## src/rtl/mem_bus_responder.sv

```systemverilog
// Memory-side responder for the CPU bus: decodes each request into RAM, MMIO or ROM,
// performs one device access with per-region wait states, then pulses ready with registered data.
module mem_bus_responder #(
  parameter int                    ADDR_WIDTH = 16,
  parameter int                    DATA_WIDTH = 8,
  parameter logic [ADDR_WIDTH-1:0] ROM_BASE   = 16'hF000,
  parameter logic [ADDR_WIDTH-1:0] MMIO_BASE  = 16'hE000,
  parameter int                    ROM_WAIT   = 1,
  parameter int                    RAM_WAIT   = 0,
  parameter int                    MMIO_WAIT  = 0
) (
  input  logic                  clk,
  input  logic                  reset,
  input  logic                  cpu_mem_read,
  input  logic                  cpu_mem_write,
  input  logic [ADDR_WIDTH-1:0] cpu_mem_address,
  input  logic [DATA_WIDTH-1:0] cpu_mem_data_out,
  output logic [DATA_WIDTH-1:0] cpu_mem_data_in,
  output logic                  cpu_mem_ready,
  output logic                  cpu_bus_error,
  output logic                  bus_busy,
  output logic [ADDR_WIDTH-1:0] ram_addr,
  output logic [DATA_WIDTH-1:0] ram_wdata,
  output logic                  ram_we,
  input  logic [DATA_WIDTH-1:0] ram_rdata,
  output logic [ADDR_WIDTH-5:0] rom_addr,
  input  logic [DATA_WIDTH-1:0] rom_rdata,
  output logic [7:0]            mmio_addr,
  output logic                  mmio_rd,
  output logic                  mmio_wr,
  output logic [DATA_WIDTH-1:0] mmio_wdata,
  input  logic [DATA_WIDTH-1:0] mmio_rdata
);

  typedef enum logic [1:0] {ST_IDLE, ST_ACCESS, ST_WAIT, ST_RESPOND} state_e;
  typedef enum logic [1:0] {OP_READ, OP_WRITE, OP_ILLEGAL}            op_e;
  typedef enum logic [1:0] {RG_RAM, RG_MMIO, RG_ROM}                  region_e;

  localparam logic [2:0] ROM_WAIT_C  = 3'(ROM_WAIT);
  localparam logic [2:0] RAM_WAIT_C  = 3'(RAM_WAIT);
  localparam logic [2:0] MMIO_WAIT_C = 3'(MMIO_WAIT);

  state_e                state_q, state_d;
  op_e                   op_q, op_d;
  region_e               region_q, region_d;
  logic [ADDR_WIDTH-1:0] addr_q, addr_d;
  logic [DATA_WIDTH-1:0] wdata_q, wdata_d;
  logic [2:0]            cnt_q, cnt_d;
  logic [DATA_WIDTH-1:0] data_in_q, data_in_d;
  logic [DATA_WIDTH-1:0] mmio_hold_q, mmio_hold_d;

  region_e    req_region;
  logic [2:0] region_wait;
  logic       last_cycle;

  always_comb begin
    if (cpu_mem_address >= ROM_BASE)       req_region = RG_ROM;
    else if (cpu_mem_address >= MMIO_BASE) req_region = RG_MMIO;
    else                                   req_region = RG_RAM;
  end

  always_comb begin
    case (region_q)
      RG_ROM:  region_wait = ROM_WAIT_C;
      RG_MMIO: region_wait = MMIO_WAIT_C;
      default: region_wait = RAM_WAIT_C;
    endcase
  end

  // True on the cycle whose closing edge hands over to RESPOND.
  assign last_cycle = ((state_q == ST_ACCESS) && (region_wait == 3'd0)) ||
                      ((state_q == ST_WAIT)   && (cnt_q == 3'd1));

  // NOTE: every always_comb output gets a default first so no path leaves it unassigned (no latch).
  always_comb begin
    state_d     = state_q;
    op_d        = op_q;
    region_d    = region_q;
    addr_d      = addr_q;
    wdata_d     = wdata_q;
    cnt_d       = cnt_q;
    data_in_d   = data_in_q;
    mmio_hold_d = mmio_hold_q;

    case (state_q)
      ST_IDLE: begin
        if (cpu_mem_read || cpu_mem_write) begin
          addr_d   = cpu_mem_address;
          wdata_d  = cpu_mem_data_out;
          region_d = req_region;
          if ((cpu_mem_read && cpu_mem_write) || (cpu_mem_write && req_region == RG_ROM))
            op_d = OP_ILLEGAL;
          else if (cpu_mem_write)
            op_d = OP_WRITE;
          else
            op_d = OP_READ;
          state_d = ST_ACCESS;
        end
      end
      ST_ACCESS: begin
        cnt_d = region_wait;
        if (op_q == OP_READ && region_q == RG_MMIO) mmio_hold_d = mmio_rdata;
        state_d = (region_wait == 3'd0) ? ST_RESPOND : ST_WAIT;
      end
      ST_WAIT: begin
        cnt_d = cnt_q - 3'd1;
        if (cnt_q == 3'd1) state_d = ST_RESPOND;
      end
      default: state_d = ST_IDLE;
    endcase

    // MMIO data is only valid during the strobe, so a waited MMIO read uses the held copy.
    if (last_cycle && op_q == OP_READ) begin
      case (region_q)
        RG_ROM:  data_in_d = rom_rdata;
        RG_MMIO: data_in_d = (state_q == ST_ACCESS) ? mmio_rdata : mmio_hold_q;
        default: data_in_d = ram_rdata;
      endcase
    end
  end

  // NOTE: sequential state uses non-blocking assignments so all flops update from pre-edge values.
  always_ff @(posedge clk or posedge reset) begin
    if (reset) begin
      state_q     <= ST_IDLE;
      op_q        <= OP_READ;
      region_q    <= RG_RAM;
      addr_q      <= '0;
      wdata_q     <= '0;
      cnt_q       <= '0;
      data_in_q   <= '0;
      mmio_hold_q <= '0;
    end else begin
      state_q     <= state_d;
      op_q        <= op_d;
      region_q    <= region_d;
      addr_q      <= addr_d;
      wdata_q     <= wdata_d;
      cnt_q       <= cnt_d;
      data_in_q   <= data_in_d;
      mmio_hold_q <= mmio_hold_d;
    end
  end

  // Strobes decode from the state register, so an async reset drops them at once.
  assign ram_we          = (state_q == ST_ACCESS) && (op_q == OP_WRITE) && (region_q == RG_RAM);
  assign mmio_rd         = (state_q == ST_ACCESS) && (op_q == OP_READ)  && (region_q == RG_MMIO);
  assign mmio_wr         = (state_q == ST_ACCESS) && (op_q == OP_WRITE) && (region_q == RG_MMIO);
  assign cpu_mem_ready   = (state_q == ST_RESPOND);
  assign cpu_bus_error   = (state_q == ST_RESPOND) && (op_q == OP_ILLEGAL);
  assign bus_busy        = (state_q != ST_IDLE);
  assign cpu_mem_data_in = data_in_q;
  assign ram_addr        = addr_q;
  assign ram_wdata       = wdata_q;
  assign rom_addr        = addr_q[ADDR_WIDTH-5:0] - ROM_BASE[ADDR_WIDTH-5:0];
  assign mmio_addr       = addr_q[7:0];
  assign mmio_wdata      = wdata_q;

endmodule
```

## config.mk

```make
export PLATFORM = asap7
export DESIGN_NAME = mem_bus_responder
export DESIGN_NICKNAME = d
export VERILOG_FILES = /design/src/rtl/mem_bus_responder.sv
export SDC_FILE = /design/constraint.sdc
export NUM_CORES = 1
export LEC_CHECK = 0
export BUFFER_PORTS_ARGS = -buffer_cell BUFx2_ASAP7_75t_R
export CORE_AREA = 1.2 1.2 10.8 11
export CORNER = TC
export DETAILED_ROUTE_END_ITERATION = 16
export DIE_AREA = 0 0 12 12.2
export PLACE_DENSITY = 0.84
export SETUP_SLACK_MARGIN = 40.0
export SLEW_MARGIN = 20
export SYNTH_ARGS = -nofsm -noshare
export SYNTH_HDL_FRONTEND = slang
export SYNTH_SLANG_ARGS = --single-unit
```

## constraint.sdc

```tcl
# times in ps, capacitances in fF
create_clock -name clk -period 362 [get_ports clk]
set_input_delay 36.2 -clock clk [delete_from_list [all_inputs] [get_ports clk]]
set_output_delay 36.2 -clock clk [all_outputs]
set_load 0.5 [all_outputs]
```

==> results.ini, run 1 <==
[synth]
yosys.area.top_type=DFFASRHQNx1
async_flop_share_pct=100
ys_types=23
syn_area_um2=40.5
synth_ff_type=DFFASRHQNx1
yosysWarnings=1
synth_top_area_share_pct=45.8
synth_area_leaders=DFFASRHQNx1 (46%), OA21x2 (9.1%), NAND2x1 (8.4%)
ys_seq_area_share_pct=45.8
syn_avg_cell_area_um2=0.132
synth_seq_cells=49
synth_common_cells=INVx1 (53), DFFASRHQNx1 (49), NAND2x1 (39)
postSynthCellCount=307
synth.most_common_cell=INVx1

[final_layout]
nNetsFinal=530
drive_above_1_share_pct=47.6
area_growth_pct=32.3
fin_util_pct=59.4
n_antenna_cell=0

[timing]
drv_slew=0
skew_ps=5.48
timing.fmax_ghz=3.23
timing.final.ws_setup_ps=52.7
relSlewSlack_pct=32.5
tightest_slew_ps=216
finalSetupViolCount=0
tns_ps=0
period_needed_ps=309
rsz0062_at_grt=yes
hold_viol=0
min_period_over_period_pct=85.4

[drt]
route.detailed.drc=0
wl_per_cell_um=1.70
first_pass_iters=4
drtIter0Drc=73
antenna_left=0
vias=3296
via_per_inst=6.00
wl_um=932

[floorplanning]
dieArea_um2=146
num_io_pins=118
start_util_pct=44.9
rows=35
core_area_um2=90.3
die_y_um=12.2
fp.dieW_um=12

[clock_tree]
cts.sinks=49
h-tree-depth=2
cts.path.max_buffers=2
clockRootBuffer=BUFx2
clock_latency_ps=56
cts_made_buffers=5
cts_tree=done
clkTransAtPathRegs_ps=44

[setup_path]
crit_path_start_kind=flop
critPathCaptureType=output pin
crit_arrival_ps=273
critical_path_class=reg -> out
critical_path_required_ps=326
critPathMaxFanout=10

[placement]
gp_congestion=0.554
dp_slack_ps=82.1
portBuffers=117
dpl.hpwl_um=718

[run_status]
status=finished clean

[power_and_ir_drop]
report.power.total_mw=0.996
power_leakage_nw=36.5
power-per-cell-area_mw_per_mm2=18600
ir_drop_mv=4.30

[job]
drv_cap=0

[global_routing]
gr-total-overflow=0
grt_pass1_wl_um=1520
grt_pass1_vias=3221
grt_max_degree=51
grt_usage_pct=7.72

[hold_path]
hp-class=in -> reg

## sequential cells by signal (all words and copies together) (netlist names)
name             flops
region_q             2
cpu_mem_data_in      8
ram_addr            16
mmio_wdata           8
op_q                 2
cnt_q                3
mmio_hold_q          8
state_q              2
## power breakdown
group / total [mW] / switching, mW / internal [mW]
clock network: 0.0774 / 0.0502 / 0.0273
logic: 0.569 / 0.266 / 0.303
registers: 0.349 / 0.0664 / 0.283
total: 0.996 / 0.383 / 0.613
## final timing paths
path / from / to / depth (start not counted) / slack [ps]
worst max-delay path: state_q[0] / ram_we / 6 / 53
worst min-delay path: cpu_mem_data_out[5] / mmio_wdata[5] / 3 / 9
worst max register to register: state_q[0] / ram_addr[8] / 6 / 72
worst min register to register: cpu_mem_data_in[1] / cpu_mem_data_in[1] / 1 / 55
max in group asynchronous: reset / mmio_wdata[0] / 2 / 295
min in group asynchronous: reset / mmio_hold_q[1] / 2 / 22
## worst max-delay path: stages, from the launching register on
cell and delay [ps]:
DFFASRHQNx1 83, INVx5 14, NAND2x1 11, BUFx3 29
INVx2 15, AND5x1 43, BUFx2 20
## repair_timing
| item | in CTS | in global routing |
|---|---|---|
| setup buffers | 2 | 0 |
| hold buffers | 33 | 0 |
| setup endpoints to repair | 3 | 3 |
| hold endpoints to repair | 33 | 0 |
| resized for setup | 0 | 2 |
| cloned | 0 | 0 |
## metrics by stage
step           std cells  area, um^2  hold slack (ps)
5_1_grt              549        53.6             4.82
2_1_floorplan        355        42.6             46.3
4_1_cts              549        53.6             7.28
3_3_place_gp         506        50.3             57.9
6_report             549        53.6             8.88
3_5_place_dp         506        50.3             58.4
## cell families (layout without fill, tap and decap cells)
family / after synthesis / count (layout) / synth area share [%]
buf+inv: 97 / 221 / 14.8
compound gates: 89 / 89 / 23.6
simple gates: 71 / 71 / 15.7
flops: 49 / 49 / 45.8
other cells: 1 / 49 / 0.108
## layout by cell type, fill, tap and decap left out
cell,n
AND5x1,3
DFFASRHQNx1,49
BUFx2,156
OA21x2,36
AO32x1,3
INVx3,1
AOI21x1,9
BUFx3,8
OA211x2,10
OR3x1,2
AOI22x1,8
OAI21x1,3
AND2x2,11
NAND2x1,39
BUFx6f,1
OAI22x1,1
TIEHIx1,49
OR4x2,1
AND3x1,10
BUFx8,1
AND4x1,3
INVx5,1
INVx1,51
AO21x1,19
INVx2,2
NOR2x1,2
## routing by layer
metal	track usage [%]	up-vias	wire, um
M1	-	1258	-
M3	15.3	238	439
M5	2.17	0	38
M4	4.20	41	124
M7	0	-	0
M6	0	0	0
M2	16.2	1759	329
## cell type report
type / instances / area, um^2
Fill cell: 483 / 36.7
Sequential cell: 49 / 18.6
Tap cell: 70 / 2.04
Inverter: 54 / 2.45
Multi-Input combinational cell: 160 / 15.9
Timing Repair Buffer: 159 / 11.8
Tie cell: 49 / 2.14
Clock inverter: 1 / 0.0729
Clock buffer: 7 / 0.612
Note: power is estimated with default switching activity, not from simulation.
==> run 2, diff against run 1 <==
--- a/config.mk
+++ b/config.mk
@@ -5,12 +5,13 @@
 export SDC_FILE = /design/constraint.sdc
 export NUM_CORES = 1
 export LEC_CHECK = 0
+export ABC_AREA = 1
 export BUFFER_PORTS_ARGS = -buffer_cell BUFx2_ASAP7_75t_R
-export CORE_AREA = 1.2 1.2 10.8 11
+export CORE_AREA = 1.2 1.2 10.9 11.1
 export CORNER = TC
 export DETAILED_ROUTE_END_ITERATION = 16
-export DIE_AREA = 0 0 12 12.2
-export PLACE_DENSITY = 0.84
+export DIE_AREA = 0 0 12.1 12.3
+export PLACE_DENSITY = 0.87
 export SETUP_SLACK_MARGIN = 40.0
 export SLEW_MARGIN = 20
 export SYNTH_ARGS = -nofsm -noshare
==> constraint.sdc (replaced) <==
# times in ps, capacitances in fF
create_clock -name clk -period 280 [get_ports clk]
set_input_delay 28 -clock clk [delete_from_list [all_inputs] [get_ports clk]]
set_output_delay 28 -clock clk [all_outputs]
set_load 0.5 [all_outputs]
==> results.ini, run 2 <==
[timing]
min_period_over_period_pct=91.5
tns_ps=0
period_needed_ps=256
finalSetupViolCount=0
drv_slew=0
relSlewSlack_pct=34.1
skew_ps=4.87
tightest_slew_ps=211
timing.fmax_ghz=3.91
hold_viol=0
rsz0062_at_grt=yes
timing.final.ws_setup_ps=23.9

[setup_path]
critical_path_required_ps=252
reg2reg_from=state_q[1]
rr_worst_depth=7
crit_path_start_kind=flop
crit_arrival_ps=228
r2r-end=mmio_hold_q[5]
crit_path_start=state_q[1]
critPathCaptureType=output pin
critPathMaxFanout=5
critical_path_class=reg -> out
rrSetupSlack_ps=32

[clock_tree]
cts_made_buffers=5
clkTransAtPathRegs_ps=42
clock_latency_ps=55
cts.path.max_buffers=2
h-tree-depth=2
cts.sinks=49
cts_tree=done
clockRootBuffer=BUFx2

[drt]
first_pass_iters=2
wl_per_cell_um=1.65
antenna_left=0
via_per_inst=5.71
wl_um=961
drtIter0Drc=27
route.detailed.drc=0
vias=3336

[synth]
synth_seq_cells=49
synth_xor_xnor_area_share_pct=0
syn_area_um2=41.1
synth_ff_type=DFFASRHQNx1
synth_compound_area_share_pct=21.2
ys_types=28
synth_top_area_share_pct=45.1
async_flop_share_pct=100
yosys.area.top_type=DFFASRHQNx1
synth_area_leaders=DFFASRHQNx1 (45%), NOR2x1 (8.1%), AO21x1 (7.7%)
synth_fa_ha_area_share_pct=0
syn_avg_cell_area_um2=0.132
ys_seq_area_share_pct=45.1
yosysWarnings=1
synth.most_common_cell=INVx1
yosys.area_share.simple_pct=19.8
postSynthCellCount=312
synth_comb_area_leader=compound AO/OA/AOI/OAI gates
synth_common_cells=INVx1 (51), DFFASRHQNx1 (49), NOR2x1 (38)

[run_status]
status=finished clean

[floorplanning]
start_util_pct=44.0
core_area_um2=93.4
rows=36
fp.dieW_um=12.1
dieArea_um2=149
num_io_pins=118
die_y_um=12.3

[placement]
dpl.hpwl_um=702
portBuffers=117
gp_congestion=0.556
dp_slack_ps=29.1

[final_layout]
nNetsFinal=564
area_growth_pct=39.5
drive_above_1_share_pct=41.0
regArea_um2=18.6
largest_reg_flops=16
final_cell_mix=BUFx2 (166), INVx1 (49), DFFASRHQNx1 (49), TIEHIx1 (49)
n_antenna_cell=0
multi_input_area_um2=17.1
fillers=476
final_common_cell=BUFx2

[global_routing]
grt_pass1_wl_um=1490
grt_usage_pct=7.47
grt_pass1_vias=3284
gr-total-overflow=0
grt_max_degree=50

[power_and_ir_drop]
power-per-cell-area_mw_per_mm2=21700
ir_drop_mv=6.33
power_leakage_nw=40.1

[hold_path]
hp-class=in -> reg
holdPathStages=5
holdPathEnd=cpu_mem_data_in[7]
min_from=ram_rdata[7]

[job]
drv_cap=0

==> run 2: cell types whose count changed after synthesis, sizes merged, moves of 2 or more <==
| cell | change |
|---|---|
| NAND2 | -4 |
| NAND3 | +2 |
| BUF | -4 |
| OA211 | -10 |
| AND4 | -2 |
| OA21 | -35 |
| OAI21 | +15 |
| AOI21 | +15 |
| AO32 | -3 |
| AO21 | +17 |
| AND3 | -8 |
| NOR2 | +38 |
| AOI22 | -7 |
| AND2 | -9 |
==> run 2: cell type report <==
cell class,instances,share of cell area [%]
flip-flops and latches,49,32.4
tie cells,49,3.73
clock inverters,1,0.127
inverters,54,4.27
repair buffers,184,25.1
multi-input cells,169,29.8
well taps,72,3.66
clock buffers,6,0.990
==> run 2: report_power, final <==
part	switching [mW]	internal (mW)
logic	0.377	0.353
clock network	0.0628	0.0348
registers	0.0675	0.348
total	0.507	0.736
==> run 2: stage by stage <==
stage	hold slack (ps)	total power, mW	cell area [um^2]	utilization, %	std cells
final	2.05	1.24	57.4	61.5	584
after global routing	-0.183	1.30	57.4	61.5	584
after CTS	0.110	1.21	56.1	60.1	574
after detailed placement	52.8	1.07	51.2	54.9	516
after global placement	52.8	1.06	51.2	54.9	516
after floorplan	34.8	0.928	43.2	-	360
==> run 2: what timing repair did <==
item | in CTS | in global routing
pin swaps | 2 | 3
setup buffers | 9 | 2
hold buffers | 42 | 6
endpoints found under the hold margin | 34 | 6
gates resized for setup | 13 | 7
gates cloned | 0 | 2
setup endpoints to repair | 44 | 47
==> run 2: logic make-up after synthesis <==
logic type	Yosys count
DFF	49
and+or+nand+nor	86
buffers and inverters	93
other	1
AOI/OAI and AO/OA	83
==> run 2: per-layer routing <==
metal  up-vias  wire [um]  track usage [%]
M1        1292          -                -
M7           -          0                0
M4          69         94             1.85
M3         238        485             16.0
M5           0         67             3.33
M2        1737        314             15.2
M6           0          0                0
==> run 2: worst max path at each step <==
stage          cells past startpoint  slack [ps]                 end
3_5_place_dp                       5          29         ram_addr[4]
5_1_grt                            5          15             mmio_rd
6_report                           5          24             mmio_rd
2_1_floorplan                      6          31  cpu_mem_data_in[0]
4_1_cts                            5          17             mmio_rd
3_3_place_gp                       5          33             mmio_rd
==> run 2: critical path, cell delays in order (launching register included) <==
cell	delay, ps
DFFASRHQNx1	74
INVx3	14
NOR2x2	15
AND4x1	35
BUFx6f	19
BUFx6f	14
